`src/rtl/bump_avoid_pkg.sv`:
```
// Shared types for the bumper escape controller: state codes, side latch and
// the per-state motor command table {len, ldir, ren, rdir}.
package bump_avoid_pkg;

  typedef enum logic [2:0] {
    ST_IDLE   = 3'd0,
    ST_FWD    = 3'd1,
    ST_BACK   = 3'd2,
    ST_TURN_L = 3'd3,
    ST_TURN_R = 3'd4,
    ST_HALT   = 3'd5
  } state_e;

  typedef enum logic [1:0] {
    SIDE_LEFT  = 2'd0,
    SIDE_RIGHT = 2'd1,
    SIDE_BOTH  = 2'd2
  } side_e;

  localparam logic [3:0] MOT_IDLE   = 4'b0000;
  localparam logic [3:0] MOT_FWD    = 4'b1111;
  localparam logic [3:0] MOT_BACK   = 4'b1010;
  localparam logic [3:0] MOT_TURN_L = 4'b1011;
  localparam logic [3:0] MOT_TURN_R = 4'b1110;
  localparam logic [3:0] MOT_HALT   = 4'b0000;

  function automatic logic [3:0] motor_cmd(input logic [2:0] st);
    logic [3:0] cmd;
    case (st)
      ST_IDLE:   cmd = MOT_IDLE;
      ST_FWD:    cmd = MOT_FWD;
      ST_BACK:   cmd = MOT_BACK;
      ST_TURN_L: cmd = MOT_TURN_L;
      ST_TURN_R: cmd = MOT_TURN_R;
      ST_HALT:   cmd = MOT_HALT;
      default:   cmd = MOT_IDLE;
    endcase
    return cmd;
  endfunction

endpackage

```
`src/rtl/bump_avoid_if.sv`:
```
// Control/command bundle between the bumper controller and its environment.
interface bump_avoid_if #(
  parameter int RETRY_W = 2
);
  logic               tick;
  logic               enable;
  logic               l_bumper_n;
  logic               r_bumper_n;
  logic               len;
  logic               ldir;
  logic               ren;
  logic               rdir;
  logic [2:0]         state;
  logic               halted;
  logic [RETRY_W-1:0] bump_count;

  modport master (
    output tick, enable, l_bumper_n, r_bumper_n,
    input  len, ldir, ren, rdir, state, halted, bump_count
  );

  modport slave (
    input  tick, enable, l_bumper_n, r_bumper_n,
    output len, ldir, ren, rdir, state, halted, bump_count
  );
endinterface

```
`src/rtl/bump_avoid_ctrl_debounce.sv`:
```
// Two-flop synchroniser plus debounce for one active-low bumper; the pressed
// level flips only after DEB_CYCLES consecutive disagreeing synchronised samples.
module bumper_debounce #(
  parameter int DEB_CYCLES = 4
) (
  input  logic clk,
  input  logic reset,
  input  logic raw_n,
  output logic pressed
);
  localparam int DW = (DEB_CYCLES > 1) ? $clog2(DEB_CYCLES) : 1;
  localparam logic [DW-1:0] CNT_LAST = DW'(DEB_CYCLES - 1);

  logic          r_sync1;
  logic          r_sync2;
  logic [DW-1:0] r_cnt;
  logic          r_pressed;
  logic          w_sync_pressed;

  assign w_sync_pressed = ~r_sync2;

  // synchroniser chain and disagreement counter
  always_ff @(posedge clk) begin
    if (!reset) begin
      r_sync1   <= 1'b1;
      r_sync2   <= 1'b1;
      r_cnt     <= {DW{1'b0}};
      r_pressed <= 1'b0;
    end else begin
      r_sync1 <= raw_n;
      r_sync2 <= r_sync1;
      if (w_sync_pressed != r_pressed) begin
        if (r_cnt == CNT_LAST) begin
          r_pressed <= w_sync_pressed;
          r_cnt     <= {DW{1'b0}};
        end else begin
          r_cnt <= r_cnt + {{(DW-1){1'b0}}, 1'b1};
        end
      end else begin
        r_cnt <= {DW{1'b0}};
      end
    end
  end

  assign pressed = r_pressed;
endmodule

```
`src/rtl/bump_avoid_ctrl.sv`:
```
// Bumper-driven drive controller: forward until a debounced bump, back up,
// turn away from the bump, and halt after MAX_RETRY bumps without a clear.
module bump_avoid_ctrl
  import bump_avoid_pkg::*;
#(
  parameter int CNT_W       = 16,
  parameter int DEB_CYCLES  = 4,
  parameter int BACK_TICKS  = 1000,
  parameter int TURN_TICKS  = 500,
  parameter int CLEAR_TICKS = 4000,
  parameter int MAX_RETRY   = 3
) (
  input logic         clk,
  input logic         reset,
  bump_avoid_if.slave bus
);
  localparam int RETRY_W = $clog2(MAX_RETRY + 1);
  localparam logic [CNT_W-1:0]   T_ZERO   = {CNT_W{1'b0}};
  localparam logic [CNT_W-1:0]   LD_BACK  = CNT_W'(BACK_TICKS - 1);
  localparam logic [CNT_W-1:0]   LD_TURN  = CNT_W'(TURN_TICKS - 1);
  localparam logic [CNT_W-1:0]   LD_TURN2 = CNT_W'(2 * TURN_TICKS - 1);
  localparam logic [CNT_W-1:0]   LD_CLEAR = CNT_W'(CLEAR_TICKS - 1);
  localparam logic [RETRY_W-1:0] CNT_MAX  = RETRY_W'(MAX_RETRY);

  logic [2:0]         r_state, w_state_nxt;
  logic [CNT_W-1:0]   r_timer, w_timer_nxt, w_timer_dec;
  logic [RETRY_W-1:0] r_cnt, w_cnt_nxt, w_cnt_inc;
  side_e              r_side, w_side_nxt, w_side_now;
  logic               w_l_pressed, w_r_pressed, w_timeout;
  logic [3:0]         w_mot;
  logic               w_halted;

  bumper_debounce #(.DEB_CYCLES(DEB_CYCLES)) u_deb_l (
    .clk(clk), .reset(reset), .raw_n(bus.l_bumper_n), .pressed(w_l_pressed)
  );
  bumper_debounce #(.DEB_CYCLES(DEB_CYCLES)) u_deb_r (
    .clk(clk), .reset(reset), .raw_n(bus.r_bumper_n), .pressed(w_r_pressed)
  );

  assign w_timeout   = bus.tick && (r_timer == T_ZERO);
  assign w_timer_dec = r_timer - {{(CNT_W-1){1'b0}}, bus.tick};
  assign w_cnt_inc   = (r_cnt == CNT_MAX) ? r_cnt : r_cnt + {{(RETRY_W-1){1'b0}}, 1'b1};
  // a left hit means escape to the right; a double hit also turns right
  assign w_side_now  = (w_l_pressed && w_r_pressed) ? SIDE_BOTH :
                       (w_l_pressed ? SIDE_LEFT : SIDE_RIGHT);

  // state, timer, retry counter and side latch registers
  always_ff @(posedge clk) begin
    if (!reset) begin
      r_state <= ST_IDLE;
      r_timer <= T_ZERO;
      r_cnt   <= {RETRY_W{1'b0}};
      r_side  <= SIDE_LEFT;
    end else begin
      r_state <= w_state_nxt;
      r_timer <= w_timer_nxt;
      r_cnt   <= w_cnt_nxt;
      r_side  <= w_side_nxt;
    end
  end

  // next-state, timer and counter decisions in priority order
  always_comb begin
    w_state_nxt = r_state;
    w_timer_nxt = r_timer;
    w_cnt_nxt   = r_cnt;
    w_side_nxt  = r_side;
    if (!bus.enable) begin
      w_state_nxt = ST_IDLE;
      w_timer_nxt = T_ZERO;
      w_cnt_nxt   = {RETRY_W{1'b0}};
    end else begin
      case (r_state)
        ST_IDLE: begin
          w_state_nxt = ST_FWD;
          w_timer_nxt = LD_CLEAR;
        end
        ST_FWD: begin
          if (w_l_pressed || w_r_pressed) begin
            w_cnt_nxt = w_cnt_inc;
            if (w_cnt_inc == CNT_MAX) begin
              w_state_nxt = ST_HALT;
              w_timer_nxt = T_ZERO;
            end else begin
              w_state_nxt = ST_BACK;
              w_timer_nxt = LD_BACK;
              w_side_nxt  = w_side_now;
            end
          end else if (w_timeout) begin
            // timer stays at zero so the count is re-cleared on every tick
            w_cnt_nxt = {RETRY_W{1'b0}};
          end else begin
            w_timer_nxt = w_timer_dec;
          end
        end
        ST_BACK: begin
          if (w_timeout) begin
            if (r_side == SIDE_RIGHT) begin
              w_state_nxt = ST_TURN_L;
              w_timer_nxt = LD_TURN;
            end else begin
              w_state_nxt = ST_TURN_R;
              w_timer_nxt = (r_side == SIDE_BOTH) ? LD_TURN2 : LD_TURN;
            end
          end else begin
            w_timer_nxt = w_timer_dec;
          end
        end
        ST_TURN_L, ST_TURN_R: begin
          if (w_timeout) begin
            w_state_nxt = ST_FWD;
            w_timer_nxt = LD_CLEAR;
          end else begin
            w_timer_nxt = w_timer_dec;
          end
        end
        ST_HALT: begin
          w_state_nxt = ST_HALT;
        end
        default: begin
          w_state_nxt = ST_IDLE;
          w_timer_nxt = T_ZERO;
        end
      endcase
    end
  end

  // Moore decode of the state register
  always_comb begin
    w_mot    = motor_cmd(r_state);
    w_halted = (r_state == ST_HALT);
  end

  assign bus.len        = w_mot[3];
  assign bus.ldir       = w_mot[2];
  assign bus.ren        = w_mot[1];
  assign bus.rdir       = w_mot[0];
  assign bus.state      = r_state;
  assign bus.halted     = w_halted;
  assign bus.bump_count = r_cnt;
endmodule
```
`src/flat_wrapper.sv`:
```
// flat-port wrapper written by rule: the top's interface ports become plain ports
module bump_avoid_ctrl_flat import bump_avoid_pkg::*;
#(
  parameter int CNT_W       = 16,
  parameter int DEB_CYCLES  = 4,
  parameter int BACK_TICKS  = 1000,
  parameter int TURN_TICKS  = 500,
  parameter int CLEAR_TICKS = 4000,
  parameter int MAX_RETRY   = 3
)
  (clk, reset, bus_tick, bus_enable, bus_l_bumper_n, bus_r_bumper_n, bus_len, bus_ldir, bus_ren, bus_rdir, bus_state, bus_halted, bus_bump_count);
  bump_avoid_if bus_i ();
  input logic clk;
  input logic reset;
  input wire logic [$bits(bus_i.tick)-1:0] bus_tick;
  input wire logic [$bits(bus_i.enable)-1:0] bus_enable;
  input wire logic [$bits(bus_i.l_bumper_n)-1:0] bus_l_bumper_n;
  input wire logic [$bits(bus_i.r_bumper_n)-1:0] bus_r_bumper_n;
  output wire logic [$bits(bus_i.len)-1:0] bus_len;
  output wire logic [$bits(bus_i.ldir)-1:0] bus_ldir;
  output wire logic [$bits(bus_i.ren)-1:0] bus_ren;
  output wire logic [$bits(bus_i.rdir)-1:0] bus_rdir;
  output wire logic [$bits(bus_i.state)-1:0] bus_state;
  output wire logic [$bits(bus_i.halted)-1:0] bus_halted;
  output wire logic [$bits(bus_i.bump_count)-1:0] bus_bump_count;
  assign bus_i.tick = bus_tick;
  assign bus_i.enable = bus_enable;
  assign bus_i.l_bumper_n = bus_l_bumper_n;
  assign bus_i.r_bumper_n = bus_r_bumper_n;
  assign bus_len = bus_i.len;
  assign bus_ldir = bus_i.ldir;
  assign bus_ren = bus_i.ren;
  assign bus_rdir = bus_i.rdir;
  assign bus_state = bus_i.state;
  assign bus_halted = bus_i.halted;
  assign bus_bump_count = bus_i.bump_count;
  bump_avoid_ctrl #(.CNT_W(CNT_W), .DEB_CYCLES(DEB_CYCLES), .BACK_TICKS(BACK_TICKS), .TURN_TICKS(TURN_TICKS), .CLEAR_TICKS(CLEAR_TICKS), .MAX_RETRY(MAX_RETRY)) u_core (.clk(clk), .reset(reset), .bus(bus_i));
endmodule
```
`config.mk`:
```
export PLATFORM = asap7
export DESIGN_NAME = bump_avoid_ctrl_flat
export DESIGN_NICKNAME = d
export VERILOG_FILES = /design/src/rtl/bump_avoid_pkg.sv /design/src/rtl/bump_avoid_if.sv /design/src/rtl/bump_avoid_ctrl_debounce.sv /design/src/rtl/bump_avoid_ctrl.sv /design/src/flat_wrapper.sv
export SDC_FILE = /design/constraint.sdc
export NUM_CORES = 1
export LEC_CHECK = 0
export BUFFER_PORTS_ARGS = -buffer_cell BUFx2_ASAP7_75t_R
export CAP_MARGIN = 15
export CORE_MARGIN = 1
export CORE_UTILIZATION = 40
export CORNER = TC
export DETAILED_ROUTE_END_ITERATION = 16
export GPL_TIMING_DRIVEN = 0
export PLACE_DENSITY = 0.63
export SLEW_MARGIN = 20
export SYNTH_ARGS = -nofsm -noshare
export SYNTH_HDL_FRONTEND = slang
export SYNTH_SLANG_ARGS = --single-unit
export TNS_END_PERCENT = 10
```
`constraint.sdc`:
```
# times in ps, capacitances in fF
create_clock -name clk -period 400 [get_ports clk]
set_input_delay 40 -clock clk [delete_from_list [all_inputs] [get_ports clk]]
set_output_delay 40 -clock clk [all_outputs]
set_load 1 [all_outputs]
```
== Word-level counts from Yosys, hierarchy flattened ==
Index checks and enable logic that the tools add are counted.
Word-level totals
  bits of input ports: 6
  output and inout port bits: 10
  logic and storage cells: 76
  flip-flop bits (word level): 33
Operators by class
  equality and inequality tests: 17
  bitwise operators: 7
  $add $sub $neg: 4
  reductions and logical operators: 16
  mux-type cells: 20
Operator list (number)
  $mux 16: 5
  $pmux 16 s5: 1
  $mux 10: 2
  $logic_not 16->1: 1
  $pmux 4 s4: 1
  $sub 16x1->16: 1
  $mux 3: 5
  $pmux 3 s5: 1
  $eq 2x2->1 const B: 5
  $reduce_and 2->1: 5
  $mux 2: 4
  $not 1->1: 7
  $add 2x1->2 const B: 3
  $eq 3x2->1 const B: 2
  $eq 3x3->1 const B: 2
  $ne 2x1->1 const B: 3
  $reduce_or 3->1: 2
  $reduce_and 4->1: 1
  $eq 3x1->1 const B: 1
  $logic_not 3->1: 1
  $ne 3x3->1 const B: 1
  $reduce_and 3->1: 1
  $eq 2x1->1 const B: 1
  $logic_and 1x1->1: 2
  5 further kinds: 6

== Logic depth before layout (Yosys ltp) ==
Gate-level depths: netlist of the first run.
  word-level depth: 6
  mapped depth: 8
  gate-level depth less buffers: 6

== Modules after synthesis ==
From an unflattened synthesis of the first run, not the netlist that was laid out.
Second synthesis, totals
  cell total of the unflattened synthesis: 238
  area total of the unflattened synthesis: 31.274 um^2
Modules (own cells, without submodules)
  bump_avoid_ctrl: sequential area each 6.707 um^2, cells an instance 206, area each 26.142 um^2, times used 1
  bumper_debounce: sequential area each 1.458 um^2, cells an instance 16, area each 2.566 um^2, times used 2

== Least setup slack after synthesis of the first run ==
Ideal clock, no wire load.
  path type: flip-flop to flip-flop
  start: reg u_core.r_timer[7]
  end: reg u_core.r_timer[2]
  required time: 378.4 ps
  path buffers: 0
  arrival: 272.2 ps
  period minus slack after synthesis: 293.8 ps
  stages on the path, launching flop included: 7
  path slack: 106.2 ps
  library setup time: 21.6 ps
  path through: DFFHQNx1 -> AND5x2 -> AND4x2 -> AND4x1 -> AOI21x1 -> OA211x2 -> AOI211x1
On the way
  word-level cells in the longest chain between the ends: 4
  elaborated cells between the ends (all ways): 7
  those cells by class: 1 x eq/ne; 3 x mux; 3 x reduce/logical
Ends and longest elaborated chain
  from (decl): RTL line bump_avoid_ctrl.sv:26  | logic [CNT_W-1:0] r_timer, w_timer_nxt, w_timer_dec;
  from (signal assigned): RTL line bump_avoid_ctrl.sv:56  | r_timer <= w_timer_nxt;
  $logic_not 16->1 (*): RTL line bump_avoid_ctrl.sv:40  | assign w_timeout = bus.tick && (r_timer == T_ZERO);
  $logic_and 1x1->1 (*): RTL line bump_avoid_ctrl.sv:40
  $mux 16 (tied with other cells): RTL line bump_avoid_ctrl.sv:110  | if (w_timeout) begin
  $pmux 16 s5 / $reduce_and 2->1 (equally long branches)
Every way passes the cells marked *; elsewhere a longest branch is shown, timed or not.
A chain may end at the register's enable or synchronous reset.

== Worst setup path in the final report of the first run ==
  start: reg u_core.r_timer[7]
  end: reg u_core.r_timer[10]
On the way
  word-level cells in the longest chain between the ends: 4
  elaborated cells between the ends (all ways): 10
  those cells by class: 1 x add/sub; 1 x eq/ne; 5 x mux; 3 x reduce/logical
Ends and longest elaborated chain
  $sub 16x1->16 / $logic_not 16->1 (equally long branches): RTL line bump_avoid_ctrl.sv:41, bump_avoid_ctrl.sv:40
  $mux 16 / $logic_and 1x1->1 (equally long branches): RTL line bump_avoid_ctrl.sv:89, bump_avoid_ctrl.sv:40
  $mux 16 (tied with other cells): RTL line bump_avoid_ctrl.sv:79  | if (w_l_pressed || w_r_pressed) begin
  $pmux 16 s5 / $reduce_and 2->1 (equally long branches)
Several ways; a longest one is shown, not always the timed one. The select of a mux whose other input is x is not followed.

==> results of run 1 <==
-- through the flow --
step | worst slack [ps] | power (uW)
global route | 78.1 | 319
floorplan | 106 | 238
global placement | 88.3 | 258
CTS | 87.7 | 310
detailed placement | 89.2 | 258
finish | 85.4 | 309
-- flip-flops by register name, indices dropped and copies added (netlist names) --
| register | count |
|---|---|
| u_core.u_deb_l.r_sync1 | 1 |
| u_core.u_deb_l.r_sync2 | 1 |
| u_core.u_deb_l.pressed | 1 |
| u_core.u_deb_r.r_cnt | 2 |
| u_core.u_deb_l.r_cnt | 2 |
| u_core.bus.state | 3 |
| u_core.r_side | 2 |
| u_core.u_deb_r.r_sync2 | 1 |
| u_core.r_timer | 16 |
| u_core.bus.bump_count | 2 |
| u_core.u_deb_r.r_sync1 | 1 |
| u_core.u_deb_r.pressed | 1 |
-- power breakdown --
group          switching (uW)  internal, uW  total (uW)
clock                    34.1          20.7        54.8
sequential               10.1           109         119
combinational            63.7          71.2         135
total                     108           201         309
-- final timing paths --
kind                             to  slack, ps  cells after the start
max              u_core.r_timer[10]         85                      6
min reg2reg  u_core.u_deb_l.r_sync2         45                      1
max reg2reg      u_core.r_timer[10]         85                      6
min          u_core.u_deb_l.r_sync1          6                      2
-- metal layers --
layer | routed length (um) | part of all wire [%] | track usage, % | vias to the layer above
M1 | - | - | - | 870
M2 | 240 | 45 | 14.9 | 1137
M3 | 244 | 45 | 10.7 | 76
M4 | 41 | 7.6 | 2.16 | 11
M5 | 12 | 2.2 | 1.76 | 0
M6 | 0 | 0 | 0 | 0
M7 | 0 | 0 | 0 | -
-- cell type report --
class	instances	area [um^2]
fill	376	38.7
multi-input combinational	171	18.1
sequential	33	9.62
tap	62	1.81
buffer	10	1.36
timing repair buffer	15	1.09
inverter	20	1.09
clock buffer	7	0.554
clock inverter	1	0.0729
-- cell families (layout without fill, tap and decap cells) --
family / after synthesis / count (layout) / synth area share, %
DFF: 33 / 33 / 31.9
xor gates and xnor gates: 13 / 13 / 6.97
and+or+nand+nor: 96 / 96 / 30.4
AOI/OAI and AO/OA: 62 / 62 / 22.6
buffers and inverters: 30 / 53 / 8.13
-- cells in the mapped netlist, types with 3 or more instances --
cell type | instances | share of area, %
AND3x1 | 19 | 5.5
OA21x2 | 11 | 3.7
AO32x1 | 5 | 1.9
NOR2x1 | 6 | 1.7
XNOR2x2 | 8 | 4.3
BUFx2 | 3 | 0.73
AND4x2 | 4 | 1.5
XOR2x2 | 4 | 2.1
OAI21x1 | 6 | 2.3
OR3x1 | 6 | 1.7
INVx1 | 17 | 2.5
BUFx6f | 3 | 1.5
AO21x1 | 19 | 5.5
AND4x1 | 6 | 2.0
AND2x2 | 18 | 5.2
OR2x2 | 5 | 1.5
OA211x2 | 12 | 4.6
DFFHQNx1 | 33 | 32
NAND2x1 | 21 | 6.1
-- layout by cell type, fill, tap and decap left out, types with 2 or more instances in the layout --
cell type	Yosys	layout
DFFHQNx1	33	33
BUFx2	3	24
NAND2x1	21	21
AND3x1	19	19
AO21x1	19	19
AND2x2	18	18
INVx1	17	17
OA211x2	12	12
OA21x2	11	11
XNOR2x2	8	8
OR3x1	6	6
OAI21x1	6	6
NOR2x1	6	6
AND4x1	6	6
OR2x2	5	5
AO32x1	5	5
AND4x2	4	4
XOR2x2	4	4
BUFx6f	3	3
INVx8	2	2
BUFx8	2	2
AOI21x1	2	2
AND5x1	2	2
AO221x1	2	2
AOI221x1	2	2
==> flow_summary.ini, run 1 <==
[yosys]
yosys_register_bits = 33
synthArstFlopShare_pct = 0
synth_cell_type_count = 41
syn-mean-instance-area_um2 = 0.129
synthFlopType = DFFHQNx1
yosysWarnings = 1
syn_nets = 240
synth_cells = 234
synth_area_um2 = 30.1
synth-seq-area-share_pct = 31.9

[sta]
fin_skew_ps = 6.87
hold_viol_final = 0
report.final.slew_viol_count = 0
tightest_slew_ps = 62.1
rsz0062_at_grt = false
finalSetupViolCount = 0
slew_headroom_pct = 80.6
fin_crit_ps = 315
period_share_pct = 78.6
holdWs_ps = 5.90
clock.fmax_mhz = 3180
tns_ps = 0

[placed_design]
place_inst = 311
portBuffers = 15
dpl_cell_area_um2 = 33.0
dp_hpwl_um = 410
gp_congestion = 0.547

[die]
die_w_um = 10.7
coreArea_um2 = 72.3
rows = 31
ios = 16
die_y_um = 10.7
start_util_pct = 41.7
die-area_um2 = 114

[setup_path]
arrival_ps = 353
crit_fanout = 6
critPathLaunch = u_core.r_timer[7]
critPathRequiredTime_ps = 439
path_buf_inv = 0
rr_startpoint = u_core.r_timer[7]
cp-end-kind = flip-flop
cpPeakStageDelay_ps = 80
crit_slowest_cell = DFFHQNx1
cpLargestDelayFamily = simple AND/OR/NAND/NOR gates
startpoint_type = flip-flop
timing_worst_setup_path_type = flip-flop to flip-flop
path_cells = AND5x2, AND4x2, AND4x1, AO21x2, OA21x2, OA211x2

[power_and_ir_drop]
power_density_nw_per_um2 = 9160
power.leakage_uw = 0.0324
ir_drop_mv = 1.95

[cts]
postCtsSetupBuffers = 0
cts_buffer_depth = 2
htree_levels = 2
clk_pin_slew_worst_paths_ps = 33
clock_latency_ps = 53
cts_tree = built
numCtsBuffers = 5
cts_root_buffer = BUFx2
clock_sinks = 33
cts_hold_buffers = 0
cts_resized = 0

[run_status]
status = finished, final reports clean

[global_routing]
grt_usage_pct = 6.02
grt_overflow = 0
grt_pass1_wl_um = 865
grt_start_max_net_pins = 11
grt_pass1_vias = 1881

[routing]
firstDrtPassIters = 4
drtIter0Drc = 45
wl_per_cell_um = 1.69
wirelength_um = 538
vias = 2094
final_antenna_net_count = 0
vias_per_cell = 6.56
drc = 0

[final_layout]
drive_above_1_share_pct = 41.2
instances_no_fill = 319
fin_nets = 262
n_antenna_cell = 0
area_growth_syn_to_layout_pct = 11.7
design_area_um2 = 33.7
finish.utilization_pct = 46.6

[run]
cap_violations = 0

[hold_path]
hold_class = input pin to flip-flop
worstHoldStart = bus_l_bumper_n
(Power assumes the default switching activity.)
==> inputs of run 2 (changes only) <==
clock period = 310 ps   (was 400 ps; I/O delays follow)
==> run 2 against run 1 <==
Effect of this change:
- total power is 32% higher
- worst setup slack worse by 80 ps
- cell area is 2.9% higher
- maximum frequency is 3.2% higher
- register-to-register slack worse by 80 ps
- first-iteration DRC count is 22% lower
- hold slack better by 5.2 ps
- combinational power is 36% higher
- global-route usage is 0.10 points higher
- via count is 3.2% higher
- sequential power is 28% higher
- clock-buffer cell count stayed put
==> flow_summary.ini, run 2 (synthesis results as in run 1) <==
[routing]
firstDrtPassIters = 4
vias = 2161
vias_per_cell = 6.55
wl_per_cell_um = 1.66
final_antenna_net_count = 0
wirelength_um = 548
drtIter0Drc = 35
drc = 0

[run_status]
status = finished, final reports clean

[final_layout]
largest_reg_flops = 16
largest_register = u_core.r_timer
layout_common_cells = DFFHQNx1, BUFx2, NAND2x1, AND3x1, AO21x1
instances_no_fill = 330
layout_commonest_cell = DFFHQNx1
finish.utilization_pct = 47.9
area_growth_syn_to_layout_pct = 14.9
n_antenna_cell = 0
drive_above_1_share_pct = 44.4
fin_nets = 273

[power_and_ir_drop]
power_uw = 407
ir_drop_mv = 2.63
power_density_nw_per_um2 = 11700
power.leakage_uw = 0.0340

[setup_path]
path_buf_inv = 2
cp-end-kind = flip-flop
timing_worst_setup_path_type = flip-flop to flip-flop
r2r.worst_path.cells = 7
arrival_ps = 344
path_cells = BUFx6f, INVx8, OR5x1, OR3x2, NAND2x2, AO32x1, AO21x1
crit_fanout = 9
crit_slowest_cell = DFFHQNx1
cpPeakStageDelay_ps = 60
cp.depth = 7
critPathRequiredTime_ps = 349
startpoint_type = flip-flop
cpLargestDelayFamily = simple AND/OR/NAND/NOR gates

[sta]
fin_crit_ps = 305
fin_skew_ps = 6.81
slew_headroom_pct = 80.4
report.final.slew_viol_count = 0
hold_viol_final = 0
finalSetupViolCount = 0
tightest_slew_ps = 62.7
period_share_pct = 98.3
tns_ps = 0
clock.fmax_mhz = 3280
holdWs_ps = 11.1
rsz0062_at_grt = true

[hold_path]
hold_depth = 3
hold_class = input pin to flip-flop

[cts]
htree_levels = 2
clock_latency_ps = 53
clk_pin_slew_worst_paths_ps = 36
cts_root_buffer = BUFx2
numCtsBuffers = 5
cts_tree = built
clock_sinks = 33
cts_buffer_depth = 2

[global_routing]
grt_pass1_vias = 1904
grt_start_max_net_pins = 11
grt_pass1_wl_um = 880
grt_overflow = 0
grt_usage_pct = 6.12

[placed_design]
gp_congestion = 0.547
dp_hpwl_um = 410
place_inst = 311
portBuffers = 15

[die]
coreArea_um2 = 72.3
rows = 31
die_w_um = 10.7
die-area_um2 = 114
start_util_pct = 41.7
die_y_um = 10.7
ios = 16

[run]
cap_violations = 0
==> run 2: cell count changes in the layout (fill, tap and decap cells not counted), sizes merged <==
cell  change
BUF      +11
==> run 2: where the power goes <==
part	switching, uW	internal [uW]	leakage (uW)
Clock	44.3	26.7	0.000622
Combinational	85.3	98.1	0.0260
Sequential	11.6	140	0.00742
Total	141	265	0.0340
==> run 2: metal layers <==
metal | global-route usage, % | routed length, um
M7 | 0 | 0
M6 | 0 | 0
M5 | 1.76 | 12
M4 | 2.13 | 39
M3 | 10.9 | 255
M2 | 15.1 | 241
==> run 2: area by class of cell <==
cell class	instances	area [um^2]
sequential	33	9.65
inverter	20	1.09
clock inverter	1	0.0729
clock buffer	7	0.554
multi-input combinational	171	18.1
fill	375	37.7
tap	62	1.81
timing repair buffer	26	2.03
buffer	10	1.36
==> run 2: metrics by stage <==
step	area [um^2]	setup slack, ps
final	34.6	5.34
after global routing	34.6	-0.808
after CTS	33.9	0.347
after detailed placement	33.0	-0.816
after global placement	33.0	-1.69
after floorplan	30.1	16.2
==> run 2: worst paths after layout <==
check / from / endpoint / slack, ps
max reg2reg: u_core.bus.state[2] / u_core.r_timer[5] / 5
min: reset / u_core.r_timer[2] / 11
min reg2reg: u_core.u_deb_l.r_sync1 / u_core.u_deb_l.r_sync2 / 45
max: u_core.bus.state[2] / u_core.r_timer[5] / 5
==> run 2: timing repair <==
action / CTS / global route
setup endpoints to repair: 2 / 9
resized for setup: 1 / 1
pin swaps: 0 / 1
hold buffers: 2 / 0
endpoints found under the hold margin: 2 / 0
setup buffers: 1 / 8
==> run 2: tightest hold or removal path, stage by stage <==
cell and delay (ps):
BUFx2 17, NAND2x1 19, AOI211x1 13
==> inputs of run 3 (changes only) <==
BUFFER_PORTS_ARGS = unset   (was -buffer_cell BUFx2_ASAP7_75t_R)
DONT_BUFFER_PORTS = 1   (was unset)
PLACE_DENSITY = 0.61   (was 0.63)
RECOVER_POWER = 50   (was unset)
==> run 3 against run 2 <==
Effect of this change:
- global-route usage is 0.19 points higher
- die area stayed put
- sequential cell count stayed put
- register-to-register slack hardly changed
- cell area is 0.13% lower
- highest routed layer unchanged
==> flow_summary.ini, run 3 (synthesis results as in run 1) <==
[final_layout]
instances_no_fill = 323
layout_commonest_cell = DFFHQNx1
layout_common_cells = DFFHQNx1, NAND2x1, AND3x1, AO21x1, AND2x2
largest_reg_flops = 16
n_antenna_cell = 0
largest_register = u_core.r_timer
area_growth_syn_to_layout_pct = 14.8
fin_nets = 266
drive_above_1_share_pct = 42.9
finish.utilization_pct = 47.8

[run]
cap_violations = 0

[setup_path]
critPathRequiredTime_ps = 349
arrival_ps = 342
cp-end-kind = flip-flop
timing_worst_setup_path_type = flip-flop to flip-flop
crit_fanout = 5
r2r.worst_path.cells = 6
startpoint_type = flip-flop

[routing]
wirelength_um = 565
routed.top_layer = M5
drtIter0Drc = 80
vias_per_cell = 6.69
drc = 0
vias = 2161
drt-m2-wl_um = 254
wl_per_cell_um = 1.75
final_antenna_net_count = 0
route.m4.wl_um = 41
firstDrtPassIters = 3
wl_m3_um = 256

[global_routing]
grt_start_max_net_pins = 12
grt_pass1_vias = 1917
grt_overflow = 0
grt_usage_pct = 6.31
grt_pass1_wl_um = 915

[cts]
clock_latency_ps = 54
numCtsBuffers = 5
cts_buffer_depth = 2
cts_tree = built
clk_pin_slew_worst_paths_ps = 36
cts_root_buffer = BUFx2
htree_levels = 2
clock_sinks = 33

[sta]
slew_headroom_pct = 79.5
finalSetupViolCount = 0
fin_skew_ps = 5.45
tightest_slew_ps = 65.6
report.final.slew_viol_count = 0
period_share_pct = 98.0
rsz0062_at_grt = false
hold_viol_final = 0
fin_crit_ps = 304
clock.fmax_mhz = 3290
tns_ps = 0

[hold_path]
hold_class = input pin to flip-flop
hold_depth = 3

[power_and_ir_drop]
power.leakage_uw = 0.0339
power_density_nw_per_um2 = 13100
ir_drop_mv = 3.39

[die]
ios = 16
die_y_um = 10.7
die-area_um2 = 114
die_w_um = 10.7
start_util_pct = 41.7
coreArea_um2 = 72.3
rows = 31

[run_status]
status = finished, final reports clean

[placed_design]
portBuffers = 0
gp_congestion = 0.539
dp_hpwl_um = 409
place_inst = 296
-- run 3: cell types whose count changed in the layout (fill, tap and decap cells not counted), sizes merged --
cell  before  now
BUF       43   37
INV       21   20
-- run 3: critical path, stage by stage (launching register included) --
cell      delay (ps)
DFFHQNx1          69
AND5x2            49
AND4x2            49
AND4x1            40
AOI21x1           21
OA211x2           45
AOI211x1          14
-- run 3: final timing paths --
check | start | slack (ps) | to
hold reg to reg | u_core.u_deb_l.r_sync1 | 45 | u_core.u_deb_l.r_sync2
hold / removal | bus_enable | 7 | u_core.r_side[1]
setup / recovery | u_core.r_timer[9] | 6 | u_core.r_timer[2]
setup reg to reg | u_core.r_timer[9] | 6 | u_core.r_timer[2]
-- run 3: power breakdown --
group	internal, uW	total [uW]	switching (uW)
logic	94.5	180	85.3
clock network	75.1	122	47.1
registers	140	151	10.8
total	310	453	143
-- run 3: area by class of cell --
type / count / area, um^2
clock buffers: 8 / 1.21
multi-input cells: 171 / 18.1
plain buffers: 10 / 1.18
flip-flops and latches: 33 / 9.65
well taps: 62 / 1.81
repair buffers: 19 / 1.57
fillers: 378 / 37.7
inverters: 20 / 1.09
-- run 3: routing by layer --
layer  up-vias  track usage [%]
M6           0                0
M2        1178             15.2
M7           -                0
M4          17             2.34
M5           0             1.69
M1         878                -
M3          88             11.6
-- run 3: timing repair --
action | 4_1_cts | 5_1_grt
hold endpoints to repair | 9 | 0
resized for setup | 2 | 0
hold buffers | 6 | 0
endpoints found under the setup margin | 2 | 6
setup buffers | 2 | 11
-- run 3: stage by stage --
step / hold slack (ps) / instance area, um^2 / power (uW) / setup slack (ps)
after floorplan: 41.1 / 30.1 / 307 / 16.2
after global placement: 41.3 / 31.9 / 324 / -3.05
after detailed placement: 41.3 / 31.9 / 324 / -1.91
after CTS: 5.70 / 33.8 / 446 / 1.54
after global routing: 5.73 / 34.6 / 465 / 0.278
final: 6.71 / 34.6 / 453 / 6.28
